The PDK used here is IHP SG13G2 with a modified .lib file: the timing, capacitance and power values were changed, while the .lef, .gds and wire RC files are unchanged. All results below are for the modified .lib, and differ from what the original PDK gives.

$ cat config.mk
export PLATFORM = ihp-sg13g2
export DESIGN_NAME = shift_register_from_instruction_memory
export DESIGN_NICKNAME = d
export VERILOG_FILES = /design/src/rtl/shift_register_from_instruction_memory.sv
export SDC_FILE = /design/constraint.sdc
export NUM_CORES = 1
export LEC_CHECK = 0
export CAP_MARGIN = 20
export CORE_MARGIN = 17
export CORE_UTILIZATION = 53
export CTS_BUF_LIST = sg13g2_buf_4
export DETAILED_ROUTE_END_ITERATION = 8
export DONT_BUFFER_PORTS = 1
export LIB_FILES = /design/modified/sg13g2_stdcell_typ_1p20V_25C.lib
export MAX_ROUTING_LAYER = Metal4
export PLACE_DENSITY = 0.81
export SYNTH_ARGS = -nofsm -noshare
export SYNTH_HDL_FRONTEND = slang
export SYNTH_SLANG_ARGS = --single-unit
export TNS_END_PERCENT = 30
$ cat constraint.sdc
create_clock -name clk -period 2 [get_ports clk]
set_input_delay 0.4 -clock clk [delete_from_list [all_inputs] [get_ports clk]]
set_output_delay 0.4 -clock clk [all_outputs]
set_load 0.05 [all_outputs]
$ cat src/rtl/shift_register_from_instruction_memory.sv
// J-type jump target builder: a combinational index shift plus a one-deep
// valid/ready output register that holds {pc_plus4[31:28], index, 2'b00}.
module shift_register_from_instruction_memory (
   input  logic        clk,
   input  logic        rst_n,
   input  logic [25:0] inpData,
   output logic [27:0] shiftedOutput,
   input  logic [31:0] pcPlus4,
   input  logic        in_valid,
   input  logic        out_ready,
   output logic        in_ready,
   output logic [31:0] jumpTarget,
   output logic        out_valid
);

   logic [31:0] jump_target_d, jump_target_q;
   logic        out_valid_d, out_valid_q;
   logic        capture;
   logic        unused_pc_bits;

   // Only the region nibble of PC+4 matters; the low bits are intentionally dropped.
   assign unused_pc_bits = ^pcPlus4[27:0];

   assign shiftedOutput = {inpData, 2'b00};

   assign in_ready = !out_valid_q || out_ready;
   assign capture  = in_valid && in_ready;

   always_comb begin
      jump_target_d = jump_target_q;
      out_valid_d   = out_valid_q;
      if (capture) begin
         // Concatenation, not addition: no carry may reach the region nibble.
         jump_target_d = {pcPlus4[31:28], inpData, 2'b00};
         out_valid_d   = 1'b1;
      end else if (out_ready) begin
         out_valid_d   = 1'b0;
      end
   end

   always_ff @(posedge clk or negedge rst_n) begin
      if (!rst_n) begin
         jump_target_q <= 32'h0000_0000;
         out_valid_q   <= 1'b0;
      end else begin
         jump_target_q <= jump_target_d;
         out_valid_q   <= out_valid_d;
      end
   end

   assign jumpTarget = jump_target_q;
   assign out_valid  = out_valid_q;

endmodule

$ cat ihp-sg13g2_excerpts/config.mk
# From ihp-sg13g2/config.mk (excerpt)
# The design's config.mk overrides what is set with ?=.
export DONT_USE_CELLS += \
sg13g2_lgcp_1 \
sg13g2_sighold \
sg13g2_slgcp_1 \
sg13g2_dfrbp_2
export IO_PLACER_V ?= Metal2
export IO_PLACER_H ?= Metal3
export MIN_ROUTING_LAYER    ?= Metal2
export MAX_ROUTING_LAYER    ?= Metal5
$ cat ihp-sg13g2_excerpts/tech.lef
# From ihp-sg13g2/lef/sg13g2_tech.lef (excerpt)
LAYER Metal2
  TYPE ROUTING ;
  DIRECTION VERTICAL ;
  PITCH 0.48 ;
  WIDTH 0.20 ;
END Metal2
LAYER Metal3
  TYPE ROUTING ;
  DIRECTION HORIZONTAL ;
  PITCH 0.42 ;
  WIDTH 0.20 ;
END Metal3
LAYER Metal4
  TYPE ROUTING ;
  DIRECTION VERTICAL ;
  PITCH 0.48 ;
  WIDTH 0.20 ;
END Metal4
LAYER Metal5
  TYPE ROUTING ;
  DIRECTION HORIZONTAL ;
  PITCH 0.42 ;
  WIDTH 0.20 ;
END Metal5
# From ihp-sg13g2/lef/sg13g2_stdcell.lef (excerpt)
SITE CoreSite
  CLASS CORE ;
  SIZE 0.48 BY 3.78 ;
END CoreSite
$ cat ihp-sg13g2_excerpts/setRC.tcl
# From ihp-sg13g2/setRC.tcl (excerpt)
# kohm/um and pF/um, for estimates until the routed wires are extracted.
set_layer_rc -layer Metal2 -resistance 2.53519E-03 -capacitance 1.69121E-04
set_layer_rc -layer Metal3 -resistance 1.54329E-03 -capacitance 1.82832E-04
set_layer_rc -layer Metal4 -resistance 6.31424E-04 -capacitance 1.66454E-04
set_layer_rc -layer Metal5 -resistance 6.84051E-04 -capacitance 8.57431E-05
set_wire_rc -signal -resistance 2.07259E-03 -capacitance 1.73072E-04
set_wire_rc -clock -resistance 2.48603E-03 -capacitance 1.44812E-04
$ cat ihp-sg13g2_excerpts/modified/cells.lib
/* Modified .lib (not the original IHP SG13G2 values) */
/* An excerpt, not the whole library; the values are the modified ones that the flow read. It holds,
   for a selection of cell families, the type with the most instances after synthesis of the first
   run. It also covers part of the worst setup path after layout of the first run. Some of that
   path's arcs have their delay table, with only the index points near the path's slews and loads.
   Of an arc's conditions, only those that set its delay on the path are kept. The other tables are
   samples, cut to their first index points. Other cells, attributes and tables are omitted. */
/* /design/modified/sg13g2_stdcell_typ_1p20V_25C.lib (modified) */
library (sg13g2_stdcell_typ_1p20V_25C) {
  delay_model : table_lookup;
  capacitive_load_unit (1,pf);
  leakage_power_unit : "1pW";
  time_unit : "1ns";
  voltage_unit : "1V";
  input_threshold_pct_fall : 50;
  input_threshold_pct_rise : 50;
  nom_voltage : 1.2;
  output_threshold_pct_fall : 50;
  output_threshold_pct_rise : 50;
  slew_lower_threshold_pct_fall : 20;
  slew_lower_threshold_pct_rise : 20;
  slew_upper_threshold_pct_fall : 80;
  slew_upper_threshold_pct_rise : 80;
  power_lut_template (POWER_7x7ds1) {
    variable_1 : input_transition_time;
    variable_2 : total_output_net_capacitance;
  }
  lu_table_template (TIMING_DELAY_7x7ds1) {
    variable_1 : input_net_transition;
    variable_2 : total_output_net_capacitance;
  }
  power_lut_template (passive_POWER_7x1ds1) {
    variable_1 : input_transition_time;
  }
  cell (sg13g2_buf_1) {
    area : 7.2576;
    cell_leakage_power : 180.92;
    pin (X) {
      direction : "output";
      function : "A";
      max_capacitance : 0.3;
      timing () {
        related_pin : "A";
        timing_sense : positive_unate;
        timing_type : combinational;
        cell_rise (TIMING_DELAY_7x7ds1) {
          index_1 ("0.0186, 0.0966, 0.174, 0.3294");
          index_2 ("0.039, 0.0648, 0.108");
          values ( \
            "0.163658, 0.237744, 0.361498", \
            "0.198661, 0.272631, 0.396575", \
            "0.220773, 0.294867, 0.418646", \
            "0.253572, 0.327331, 0.450964" \
          );
        }
      }
      internal_power () {
        related_pin : "A";
        rise_power (POWER_7x7ds1) {
          index_1 ("0.0186, 0.0966");
          index_2 ("0.001, 0.0234");
          values ( \
            "0.00497155, 0.00532825", \
            "0.00473545, 0.00502783" \
          );
        }
      }
    }
    pin (A) {
      direction : "input";
      capacitance : 0.00291977;
    }
  }
  cell (sg13g2_dfrbpq_1) {
    area : 48.9888;
    cell_leakage_power : 1015.93;
    pin (Q) {
      direction : "output";
      function : "IQ";
      max_capacitance : 0.3;
      timing () {
        related_pin : "CLK";
        timing_sense : non_unate;
        timing_type : rising_edge;
        cell_rise (TIMING_DELAY_7x7ds1) {
          index_1 ("0.0186, 0.0966");
          index_2 ("0.001, 0.0234");
          values ( \
            "0.214147, 0.303532", \
            "0.26562, 0.355792" \
          );
        }
      }
    }
    pin (CLK) {
      direction : "input";
      capacitance : 0.00271429;
      internal_power () {
        rise_power (passive_POWER_7x1ds1) {
          index_1 ("0.0186, 0.0966, 0.174");
          values ( \
            "0.0146922, 0.0141785, 0.0142136" \
          );
        }
      }
    }
    pin (D) {
      direction : "input";
      capacitance : 0.00139123;
    }
    pin (RESET_B) {
      direction : "input";
      capacitance : 0.00498493;
    }
    ff (IQ,IQN) {
      clear : "RESET_B'";
      clocked_on : "CLK";
      next_state : "D";
    }
  }
  cell (sg13g2_mux2_1) {
    area : 18.144;
    cell_leakage_power : 591.214;
    pin (X) {
      direction : "output";
      function : "(!S*A0)+(S*A1)";
      max_capacitance : 0.3;
      timing () {
        related_pin : "S";
        timing_sense : negative_unate;
        timing_type : combinational;
        when : "(A0 * !A1)";
        cell_fall (TIMING_DELAY_7x7ds1) {
          index_1 ("0.174, 0.3294");
          index_2 ("0.001, 0.0234");
          values ( \
            "0.177805, 0.238421", \
            "0.205879, 0.266582" \
          );
        }
      }
      internal_power () {
        related_pin : "S";
        rise_power (POWER_7x7ds1) {
          index_1 ("0.0186, 0.0966");
          index_2 ("0.001, 0.0234, 0.039");
          values ( \
            "0.00934907, 0.00974109, 0.00976942", \
            "0.00925499, 0.00962713, 0.00968728" \
          );
        }
      }
    }
    pin (A0) {
      direction : "input";
      capacitance : 0.00289177;
    }
    pin (A1) {
      direction : "input";
      capacitance : 0.00299999;
    }
    pin (S) {
      direction : "input";
      capacitance : 0.00525232;
    }
  }
  cell (sg13g2_nand2_2) {
    area : 10.8864;
    pin (Y) {
      direction : "output";
      function : "!(A*B)";
      max_capacitance : 0.6;
      timing () {
        related_pin : "B";
        timing_sense : negative_unate;
        timing_type : combinational;
        cell_rise (TIMING_DELAY_7x7ds1) {
          index_1 ("0.0186, 0.0966");
          index_2 ("0.001, 0.0468, 0.078");
          values ( \
            "0.031012, 0.113809, 0.168568", \
            "0.0614536, 0.168215, 0.224645" \
          );
        }
      }
    }
    pin (A) {
      direction : "input";
      capacitance : 0.00766052;
    }
    pin (B) {
      direction : "input";
      capacitance : 0.00782699;
    }
  }
  cell (sg13g2_nand2b_2) {
    area : 14.5152;
    cell_leakage_power : 311.895;
    pin (Y) {
      direction : "output";
      function : "!(!A_N*B)";
      max_capacitance : 0.6;
      timing () {
        related_pin : "B";
        timing_sense : negative_unate;
        timing_type : combinational;
        cell_fall (TIMING_DELAY_7x7ds1) {
          index_1 ("0.0186, 0.0966, 0.174");
          index_2 ("0.001, 0.0468");
          values ( \
            "0.0346456, 0.162661", \
            "0.061171, 0.214674", \
            "0.0759067, 0.259881" \
          );
        }
      }
    }
    pin (A_N) {
      direction : "input";
      capacitance : 0.00301356;
    }
    pin (B) {
      direction : "input";
      capacitance : 0.00769345;
    }
  }
  cell (sg13g2_tielo) {
    area : 7.2576;
    cell_leakage_power : 136.521;
    pin (L_LO) {
      direction : "output";
      function : "0";
    }
  }
}
# results with the modified .lib
**After elaboration in Yosys (flattened, before gate mapping)**

Index checks and enable logic that the tools add are counted.

- Register bits: 31
- Latch bits: 0
- Bits in writable memories: 0
- ROM bits: 0
- Output and inout port bits: 62
- Word-level logic and storage cells: 8
- Memories kept: 0

- Add/sub/neg operators: 0
- $mul: 0
- Divide/modulo/power cells: 0
- $lt $le $gt $ge: 0
- Eq/ne operators: 0
- Shift-type cells: 0
- Mux-type cells: 2
- Bitwise gates (word level): 0
- Reductions and logical operators: 4

Operator list:

| kind | count |
|---|---|
| 2-to-1 mux 1 bit | 2 |
| nonzero test 2 bit | 1 |
| logical AND 1 bit | 1 |
| logical NOT 1 bit | 1 |
| logical OR 1 bit | 1 |

**Longest topological paths before layout**

Gate-level depths: netlist of the first run.

- Depth after elaboration: 4
- Mapped depth: 4
- Mapped depth without buffers: 3

**Worst setup path before layout of the first run**

OpenSTA, ideal clock, no wires.

- Path kind: reg-to-reg
- Start point: reg out_valid_q (netlist: out_valid)
- End point: reg jump_target_q[10] (netlist: jumpTarget[10])
- Setup time: 0.169 ns
- Arrival: 1.305 ns
- Path slack: 0.526 ns
- Stages on the path, launching flop included: 5
- Path buffers: 1
- Cells stage by stage: dfrbpq_1 nand2b_2 nand2_2 buf_8 mux2_1

- Word-level cells in the longest chain between the ends: 3

RTL lines:

| what | RTL line | RTL |
|---|---|---|
| from (decl) | 17 | `logic out_valid_d, out_valid_q;` |
| from (signal assigned) | 47 | `out_valid_q <= out_valid_d;` |
| logical NOT 1 bit | 26 | `assign in_ready = !out_valid_q \|\| out_ready;` |
| logical OR 1 bit | 26 |  |
| via in_ready | 11 | `output logic in_ready,` |
| logical AND 1 bit | 27 | `assign capture = in_valid && in_ready;` |
| to (signal assigned) | 46 | `jump_target_q <= jump_target_d;` |
| to (decl) | 16 | `logic [31:0] jump_target_d, jump_target_q;` |

The timed path passes the listed nets, and every way through them passes these cells.
A chain may end at the register's enable or synchronous reset.

**Final worst setup path of the first run**

- Start point: reg out_valid_q (netlist: out_valid)
- End point: reg jump_target_q[17] (netlist: jumpTarget[17])

- Word-level cells in the longest chain between the ends: 3

RTL lines:

| what | RTL line |
|---|---|
| logical NOT 1 bit | 26 |
| logical OR 1 bit | 26 |
| logical AND 1 bit | 27 |

No other way between the ends.

**Use of the excerpt's cells after synthesis of the first run**

Cells by type:

| cell type | count | total area (µm²) |
|---|---|---|
| dfrbpq_1 | 31 | 1,518.7 |
| mux2_1 | 30 | 544.3 |
| buf_1 | 30 | 217.7 |
| nand2b_2 | 1 | 14.5 |
| nand2_2 | 1 | 10.9 |
| tielo | 1 | 7.3 |
| other types (2) | 4 | 79.8 |
| total | 98 | 2,393.2 |

**Cell delays on the worst setup path of the routed design of the first run**

Loads are pin plus wire capacitance. Wire resistance can move a delay away from a plain table lookup.

- Path kind: reg-to-reg
- Clock arrival at the launching flip-flop: 0.2302 ns

Arcs:

| cell type | timing arc | edges | wire delay to the input (ns) | slew at the input (ns) | load (pF) | cell delay (ns) | output arrival (ns) |
|---|---|---|---|---|---|---|---|
| dfrbpq_1 | CLK to Q | rise to rise | 0.0000 | 0.0370 | 0.0129 | 0.2740 | 0.5042 |
| nand2b_2 | B to Y | rise to fall | 0.0002 | 0.0840 | 0.0115 | 0.0911 | 0.5954 |
| nand2_2 | B to Y | fall to rise | 0.0001 | 0.0697 | 0.0143 | 0.0796 | 0.6751 |
| buf_1 | A to X | rise to rise | 0.0001 | 0.0622 | 0.0504 | 0.2155 | 0.8907 |
| buf_1 | A to X | rise to rise | 0.0008 | 0.2160 | 0.0530 | 0.2694 | 1.1608 |
| mux2_1 | S to X | rise to fall | 0.0009 | 0.2274 | 0.0039 | 0.1954 | 1.3571 |

- Arrival: 1.3571 ns
- Data required time: 2.0730 ns
- Path slack: 0.7159 ns

# results with the modified .lib
==> results of run 1 <==
stage by stage:
stage | total power [mW] | setup WS [ns] | cells | hold WS (ns) | instance area [um^2]
after floorplan | 1.56 | 0.526 | 101 | 0.529 | 2410
after global placement | 1.52 | 0.547 | 74 | 0.536 | 2170
after detailed placement | 1.53 | 0.517 | 74 | 0.537 | 2170
after CTS | 1.81 | 0.684 | 84 | 0.288 | 2310
after global routing | 1.85 | 0.610 | 84 | 0.271 | 2310
final | 1.80 | 0.716 | 84 | 0.296 | 2310
routing by layer:
layer | vias up | GRT usage, % | wire length [um]
Metal2 | 317 | 14.2 | 2070
Metal4 | 0 | 0.0945 | 10
Metal1 | 293 | - | -
Metal3 | 8 | 8.95 | 1800
Metal5 | - | - | 0
cell usage in the layout, fill, tap and decap left out, drive strengths merged:
master and count:
buf 15, tielo 4, inv 1, dfrbpq 31, nand2 1, nand2b 2, mux2 30
path summary, 6_finish.rpt:
path / startpoint / to / slack [ns] / cells past startpoint
setup / recovery: out_valid$_DFFE_PN0P_ / jumpTarget[17]$_DFFE_PN0P_ / 0.72 / 5
hold / removal: rst_n / jumpTarget[29]$_DFFE_PN0P_ / 0.30 / 0
setup reg to reg: out_valid$_DFFE_PN0P_ / jumpTarget[17]$_DFFE_PN0P_ / 0.72 / 5
hold reg to reg: out_valid$_DFFE_PN0P_ / jumpTarget[28]$_DFFE_PN0P_ / 0.58 / 3
max in group asynchronous: rst_n / jumpTarget[24]$_DFFE_PN0P_ / 1.67 / 0
min in group clk: inpData[6] / jumpTarget[8]$_DFFE_PN0P_ / 0.30 / 1
cell families (layout without fill, tap and decap cells):
family,count (synthesis),in the layout,share of synthesized area [%]
buffers and inverters,33,16,12.1
DFF,31,31,63.5
muxes,30,30,22.7
and+or+nand+nor,3,3,1.44
other,1,4,0.303
power by group through the flow:
stage | Clock (mW) | Sequential (mW) | Combinational (mW)
after CTS | 0.293 | 1.43 | 0.0906
after floorplan | 0 | 1.42 | 0.139
after global placement | 0 | 1.43 | 0.0867
after detailed placement | 0 | 1.44 | 0.0901
final | 0.285 | 1.42 | 0.0892
after global routing | 0.322 | 1.43 | 0.0985
sequential cells by signal, summed over array words and instances, names as in the netlist:
signal,cells
out_valid,1
jumpTarget,30
layout make-up:
type | instances | area share (%)
Sequential cell | 31 | 65.9
Multi-Input combinational cell | 33 | 25.1
Clock buffer | 9 | 5.66
Timing Repair Buffer | 6 | 1.89
Tie cell | 4 | 1.26
Clock inverter | 1 | 0.236
worst register-to-register path, stage delays in order, from the launching register on:
cell and delay, ns:
dfrbpq_1 0.27, nand2b_2 0.09, nand2_2 0.08, buf_1 0.22
buf_1 0.27, mux2_1 0.20
==> results.toml, run 1 <==
[layout]
multi_input_area_um2 = 579
drive_gt1_share_pct = 13.1
nets = 147
diodes = 0
final_util_pct = 53.8
fillers = 206
syn2layout_area_growth_pct = -3.64
seq_area_um2 = 1520

[drt]
drtPass1Iterations = 4
wire_per_inst_um = 46.2
vias = 618
remaining_drc_errors = 0
viasPerCell = 7.36
wl_um = 3880
postRouteAntennaNets = 0
drtIter0Drc = 8

[synthesis]
ys_warn_count = 1
synth_ff_type = "dfrbpq_1"
yosysUniqueCellTypes = 8
yosysMostFrequentCell = "dfrbpq_1"
synthCells = 98
syn_area_um2 = 2390
synth_largest_area_cell = "dfrbpq_1"
yosysSeqAreaShare_pct = 63.5
yosysTopAreaCellShare_pct = 63.5
ys_seq_elements = 31
synth_area_leaders = "dfrbpq_1 (63%), mux2_1 (23%), buf_1 (9.1%)"
yosys-top-cells-count = "dfrbpq_1 (31), buf_1 (30), mux2_1 (30)"
synth_area_per_cell_um2 = 24.4

[power_and_ir_drop]
cellPowerDensity_nw_per_um2 = 780
power_leakage_nw = 324
pwr-share-clk_pct = 15.9
ir_drop_mv = 2.82
swShare_pct = 19.9
power.internal_mw = 1.44
net-switching-power_uw = 358
p_comb_share_pct = 5.0
power_frac_seq_pct = 79.2

[outcome]
outcome = "finished clean"

[grt]
grt_antenna_before_repair = 0
track_usage_pct = 7.87
grt_max_degree = 32
grt_overflow_total = 0
grt_pass1_wl_um = 5830
grt_pass1_vias = 687

[die]
num_rows = 17
die_w_um = 101
core_area_um2 = 4290
start_util_pct = 55.8
nWellTaps = 0
die_y_um = 101
pin_count = 124
die_area_um2 = 10200

[clock_tree]
worstSkewPairLatency_ns = 0.23
path_clk_slew_ns = 0.04
clkSinkCount = 31
postCtsHoldBufs = 0
htree_levels = 3
cts-buffers-inserted = 9
cts_tree = "built"
postCtsSetupBuffers = 0
ctsLongestPathBuffers = 2
clockRootBuffer = "buf_4"
cts_resized = 0

[timing]
slew_violations = 0
finalSetupViolCount = 0
period_needed_ns = 1.28
max_freq_mhz = 779
fin_worst_skew_ns = 0.00252
hold_violations = 0
drv_fanout = 0
setup-tns-final_ns = 0
rsz0062_at_grt = "false"
slew_headroom_pct = 86.4
min_period_over_period_pct = 64.2
max_slew.worst_pin.slew_ns = 0.341

[critical_path]
cp.arrival_ns = 1.36
crit_buf_inv = 2
required_ns = 2.07
crit_fanout = 8
path_common_cell = "buf_1"
path_cells = "nand2b_2, nand2_2, buf_1, buf_1, mux2_1"
path_class = "register to register"
end_kind = "register"
startpoint_type = "register"
cp_slowest_stage_delay_ns = 0.27
crit_slowest_cell = "dfrbpq_1"
cp_top_family = "buffers and inverters"

[placed_design]
place.gp.congestion = 0.647
hpwl_um = 3120
place.port_buffers = 0

[worst_hold_path]
hold_class = "input pin to async pin"

[run]
cap_viol_max_count = 0
No activity file was read; power rests on OpenSTA's default activity.
==> run 2: changes to the inputs <==
==> constraint.sdc (replaced) <==
create_clock -name clk -period 1.2 [get_ports clk]
set_input_delay 0.24 -clock clk [delete_from_list [all_inputs] [get_ports clk]]
set_output_delay 0.24 -clock clk [all_outputs]
set_load 0.05 [all_outputs]
# results with the modified .lib
==> results.toml, run 2 (synthesis results as in run 1) <==
[outcome]
outcome = "finished clean"

[power_and_ir_drop]
pwr-share-clk_pct = 16.8
p_comb_share_pct = 5.1
ir_drop_mv = 6.94
net-switching-power_uw = 621
cellPowerDensity_nw_per_um2 = 1280
swShare_pct = 20.4
power_leakage_nw = 312
finalPower_mw = 3.04
power.internal_mw = 2.42
power_frac_seq_pct = 78.1

[placed_design]
hpwl_um = 3120
place.gp.congestion = 0.700
place.port_buffers = 0
dp_cells = 74

[critical_path]
crit_cells = 4
crit_fanout = 8
crit_buf_inv = 1
regToRegSetupSlack_ns = 0.13
path_class = "register to register"
rr_worst_depth = 4
cp_slowest_stage_delay_ns = 0.27
required_ns = 1.27
cp_top_family = "flip-flops"
crit_slowest_cell = "dfrbpq_2"
path_cells = "nand2b_2, nand2_2, buf_1, mux2_1"
cp.arrival_ns = 1.14
end_kind = "register"
startpoint_type = "register"

[drt]
postRouteAntennaNets = 0
top_layer = "Metal4"
metal4_length_um = 10
drtPass1Iterations = 4
wl_um = 3870
vias = 591
remaining_drc_errors = 0
drtIter0Drc = 18
wire_per_inst_um = 42.9
viasPerCell = 6.57
wl_metal2_um = 2120
metal3RoutedLength_um = 1730

[layout]
final_util_pct = 55.4
drive_gt1_share_pct = 15.6
syn2layout_area_growth_pct = -0.834
nets = 147
instances_no_fill = 90
largest_register_ffs = 30
final_cell_mix = "mux2_1 (30), dfrbpq_1 (30), buf_4 (9)"
diodes = 0

[worst_hold_path]
hold_class = "input pin to async pin"

[clock_tree]
cts-buffers-inserted = 9
cts_tree = "built"
worstSkewPairLatency_ns = 0.23
path_clk_slew_ns = 0.04
clkSinkCount = 31
postCtsHoldBufs = 0
clockRootBuffer = "buf_4"
htree_levels = 3
cts_resized = 0
postCtsSetupBuffers = 0
ctsLongestPathBuffers = 2

[die]
die_y_um = 101
num_rows = 17
start_util_pct = 55.8
pin_count = 124
die_w_um = 101
die_area_um2 = 10200
core_area_um2 = 4290
nWellTaps = 0

[grt]
grt_max_degree = 32
grt_pass1_vias = 678
grt_overflow_total = 0
grt_antenna_before_repair = 0
grt_pass1_wl_um = 5770
track_usage_pct = 7.78

[timing]
slew_headroom_pct = 86.3
fin_worst_skew_ns = 0.00606
finalSetupViolCount = 0
period_needed_ns = 1.07
min_period_over_period_pct = 89.5
max_freq_mhz = 931
rsz0062_at_grt = "false"
hold_violations = 0
slew_violations = 0
max_slew.worst_pin.slew_ns = 0.343
drv_fanout = 0

[run]
cap_viol_max_count = 0
==> run 2: cell types whose count changed in the layout (fill, tap and decap cells not counted) <==
cell,change
buf_8,+2
dfrbpq_1,-1
buf_1,-2
dfrbpq_2,+1
inv_1,+6
==> run 2: final cells by class <==
type	instances	area (um^2)
Timing Repair Buffer	6	76.2
Sequential cell	31	1520
Clock inverter	7	38.1
Fill cell	210	1910
Multi-Input combinational cell	33	579
Clock buffer	9	131
Tie cell	4	29.0
==> run 2: final timing paths <==
| check | start | endpoint |
|---|---|---|
| hold reg to reg | jumpTarget[19]$_DFFE_PN0P_ | jumpTarget[19]$_DFFE_PN0P_ |
| max in group asynchronous | rst_n | jumpTarget[17]$_DFFE_PN0P_ |
| hold / removal | rst_n | jumpTarget[13]$_DFFE_PN0P_ |
| setup reg to reg | out_valid$_DFFE_PN0P_ | jumpTarget[21]$_DFFE_PN0P_ |
| min in group clk | pcPlus4[29] | jumpTarget[29]$_DFFE_PN0P_ |
| setup / recovery | out_valid$_DFFE_PN0P_ | jumpTarget[21]$_DFFE_PN0P_ |
==> run 2: layer usage <==
layer	vias up	GRT usage (%)
Metal1	300	-
Metal2	283	14.3
Metal3	8	8.57
Metal4	0	0.142
Metal5	-	-
==> run 2: power groups by stage <==
stage	logic, mW	registers (mW)	clock network, mW
finish	0.155	2.37	0.511
global placement	0.151	2.39	0
floorplan	0.232	2.37	0
CTS	0.156	2.38	0.523
global route	0.168	2.39	0.572
detailed placement	0.156	2.40	0
==> run 2: per-stage QoR <==
step	hold slack, ns	worst slack (ns)	TNS (ns)	instance area (um^2)
6_report	0.137	0.126	0	2370
5_1_grt	0.109	0.0351	0	2370
4_1_cts	0.128	0.114	0	2370
3_5_place_dp	0.379	0.0824	0	2200
3_3_place_gp	0.372	0.115	0	2200
2_1_floorplan	0.369	-0.0765	-2.29	2420
==> run 3: changes to the inputs <==
==> constraint.sdc (replaced) <==
create_clock -name clk -period 1 [get_ports clk]
set_input_delay 0.2 -clock clk [delete_from_list [all_inputs] [get_ports clk]]
set_output_delay 0.2 -clock clk [all_outputs]
set_load 0.05 [all_outputs]
# results with the modified .lib
==> results.toml, run 3 (synthesis results as in run 1) <==
[outcome]
outcome = "finished clean"

[critical_path]
timing.rr.end = "jumpTarget[2]$_DFFE_PN0P_"
regToRegSetupSlack_ns = 0.05
startpoint_type = "register"
path_class = "register to register"
path_cells = "nand2b_2, nand2_2, buf_4, mux2_1"
crit_buf_inv = 1
r2r_start = "out_valid$_DFFE_PN0P_"
required_ns = 1.08
cp_top_family = "flip-flops"
rr_worst_depth = 4
crit_slowest_cell = "dfrbpq_2"
end_kind = "register"
crit_fanout = 8
critPathLaunch = "out_valid$_DFFE_PN0P_"
cp_slowest_stage_delay_ns = 0.27
cp.arrival_ns = 1.03

[drt]
vias = 676
top_layer = "Metal4"
metal3RoutedLength_um = 1740
viasPerCell = 5.59
wire_per_inst_um = 33.3
wl_metal2_um = 2280
remaining_drc_errors = 0
metal4_length_um = 18
drtIter0Drc = 29
postRouteAntennaNets = 0
drtPass1Iterations = 4
wl_um = 4030

[layout]
drive_gt1_share_pct = 14.0
fin_area_um2 = 2590
diodes = 0
nets = 178
final_util_pct = 60.4
syn2layout_area_growth_pct = 8.26
final_cell_mix = "buf_1 (32), mux2_1 (30), dfrbpq_1 (30)"
largest_register_ffs = 30
final_common_cell = "buf_1"

[power_and_ir_drop]
power_leakage_nw = 281
cellPowerDensity_nw_per_um2 = 1430
ir_drop_mv = 9.79

[placed_design]
place.port_buffers = 0
place.gp.congestion = 0.699
hpwl_um = 3230
placed_cell_area_um2 = 2400
post-place-ws_ns = -0.0203

[die]
core_area_um2 = 4290
die_area_um2 = 10200
nWellTaps = 0
pin_count = 124
num_rows = 17
die_y_um = 101
die_w_um = 101
start_util_pct = 55.8

[worst_hold_path]
min_from = "pcPlus4[29]"
hold_end = "jumpTarget[29]$_DFFE_PN0P_"
holdPathStages = 1
hold_class = "input pin to register"

[clock_tree]
cts-buffers-inserted = 9
ctsLongestPathBuffers = 2
path_clk_slew_ns = 0.04
clkSinkCount = 31
clockRootBuffer = "buf_4"
htree_levels = 3
postCtsHoldBufs = 0
worstSkewPairLatency_ns = 0.23
cts_tree = "built"

[grt]
grt_overflow_total = 0
track_usage_pct = 8.07
grt_pass1_wl_um = 6090
grt_max_degree = 32
grt_pass1_vias = 785
grt_antenna_before_repair = 0

[timing]
slew_headroom_pct = 90.5
max_slew.worst_pin.slew_ns = 0.239
hold_violations = 0
max_freq_mhz = 1050
fin_worst_skew_ns = 0.00538
setup-tns-final_ns = 0
slew_violations = 0
min_period_over_period_pct = 95.2
period_needed_ns = 0.952
finalSetupViolCount = 0
drv_fanout = 0
rsz0062_at_grt = "true"
worst_slack_ns = 0.0481

[run]
cap_viol_max_count = 0
## run 3: cell types whose count changed in the layout (fill, tap and decap cells not counted)
cell,delta
buf_4,+3
buf_2,+2
buf_8,-2
buf_1,+28
## run 3: layout make-up
| class | count | area [um^2] |
|---|---|---|
| clock buffer | 9 | 131 |
| clock inverter | 7 | 38.1 |
| fill | 213 | 1700 |
| multi-input combinational | 33 | 579 |
| sequential | 31 | 1520 |
| tie | 4 | 29.0 |
| timing repair buffer | 37 | 294 |
## run 3: timing repair
item,in CTS,in global routing
resized for setup,3,2
setup buffers,1,0
setup endpoints to repair,26,24
pin swaps,1,1
## run 3: where the power goes
group	internal, mW	total, mW	switching, mW
clock network	0.303	0.610	0.307
registers	2.48	2.53	0.0562
logic	0.163	0.562	0.400
total	2.94	3.71	0.763
## run 3: worst max path at each step
stage                                  to  depth (start not counted)
5_1_grt        jumpTarget[24]$_DFFE_PN0P_                          4
4_1_cts        jumpTarget[16]$_DFFE_PN0P_                          4
3_5_place_dp   jumpTarget[23]$_DFFE_PN0P_                          4
6_report        jumpTarget[2]$_DFFE_PN0P_                          4
3_3_place_gp    jumpTarget[3]$_DFFE_PN0P_                          4
2_1_floorplan  jumpTarget[10]$_DFFE_PN0P_                          4
## run 3: worst reg2reg max path: cells and delay by family, from the launching register on
kind	cells	stage delay [ns]
mux	1	0.16
buf+inv	1	0.17
flops	1	0.27
simple gates	2	0.20
## run 3: through the flow
stage	power (mW)	hold WS, ns	instances
after floorplan	3.12	0.329	101
after global placement	3.11	0.331	104
after global routing	3.83	0.0687	121
after detailed placement	3.12	0.335	104
after CTS	3.74	0.0871	121
final	3.71	0.0942	121
## run 3: routing by layer
metal	vias to the layer above	track usage [%]
Metal5	-	-
Metal4	0	0.142
Metal3	12	8.54
Metal2	308	15.4
Metal1	356	-
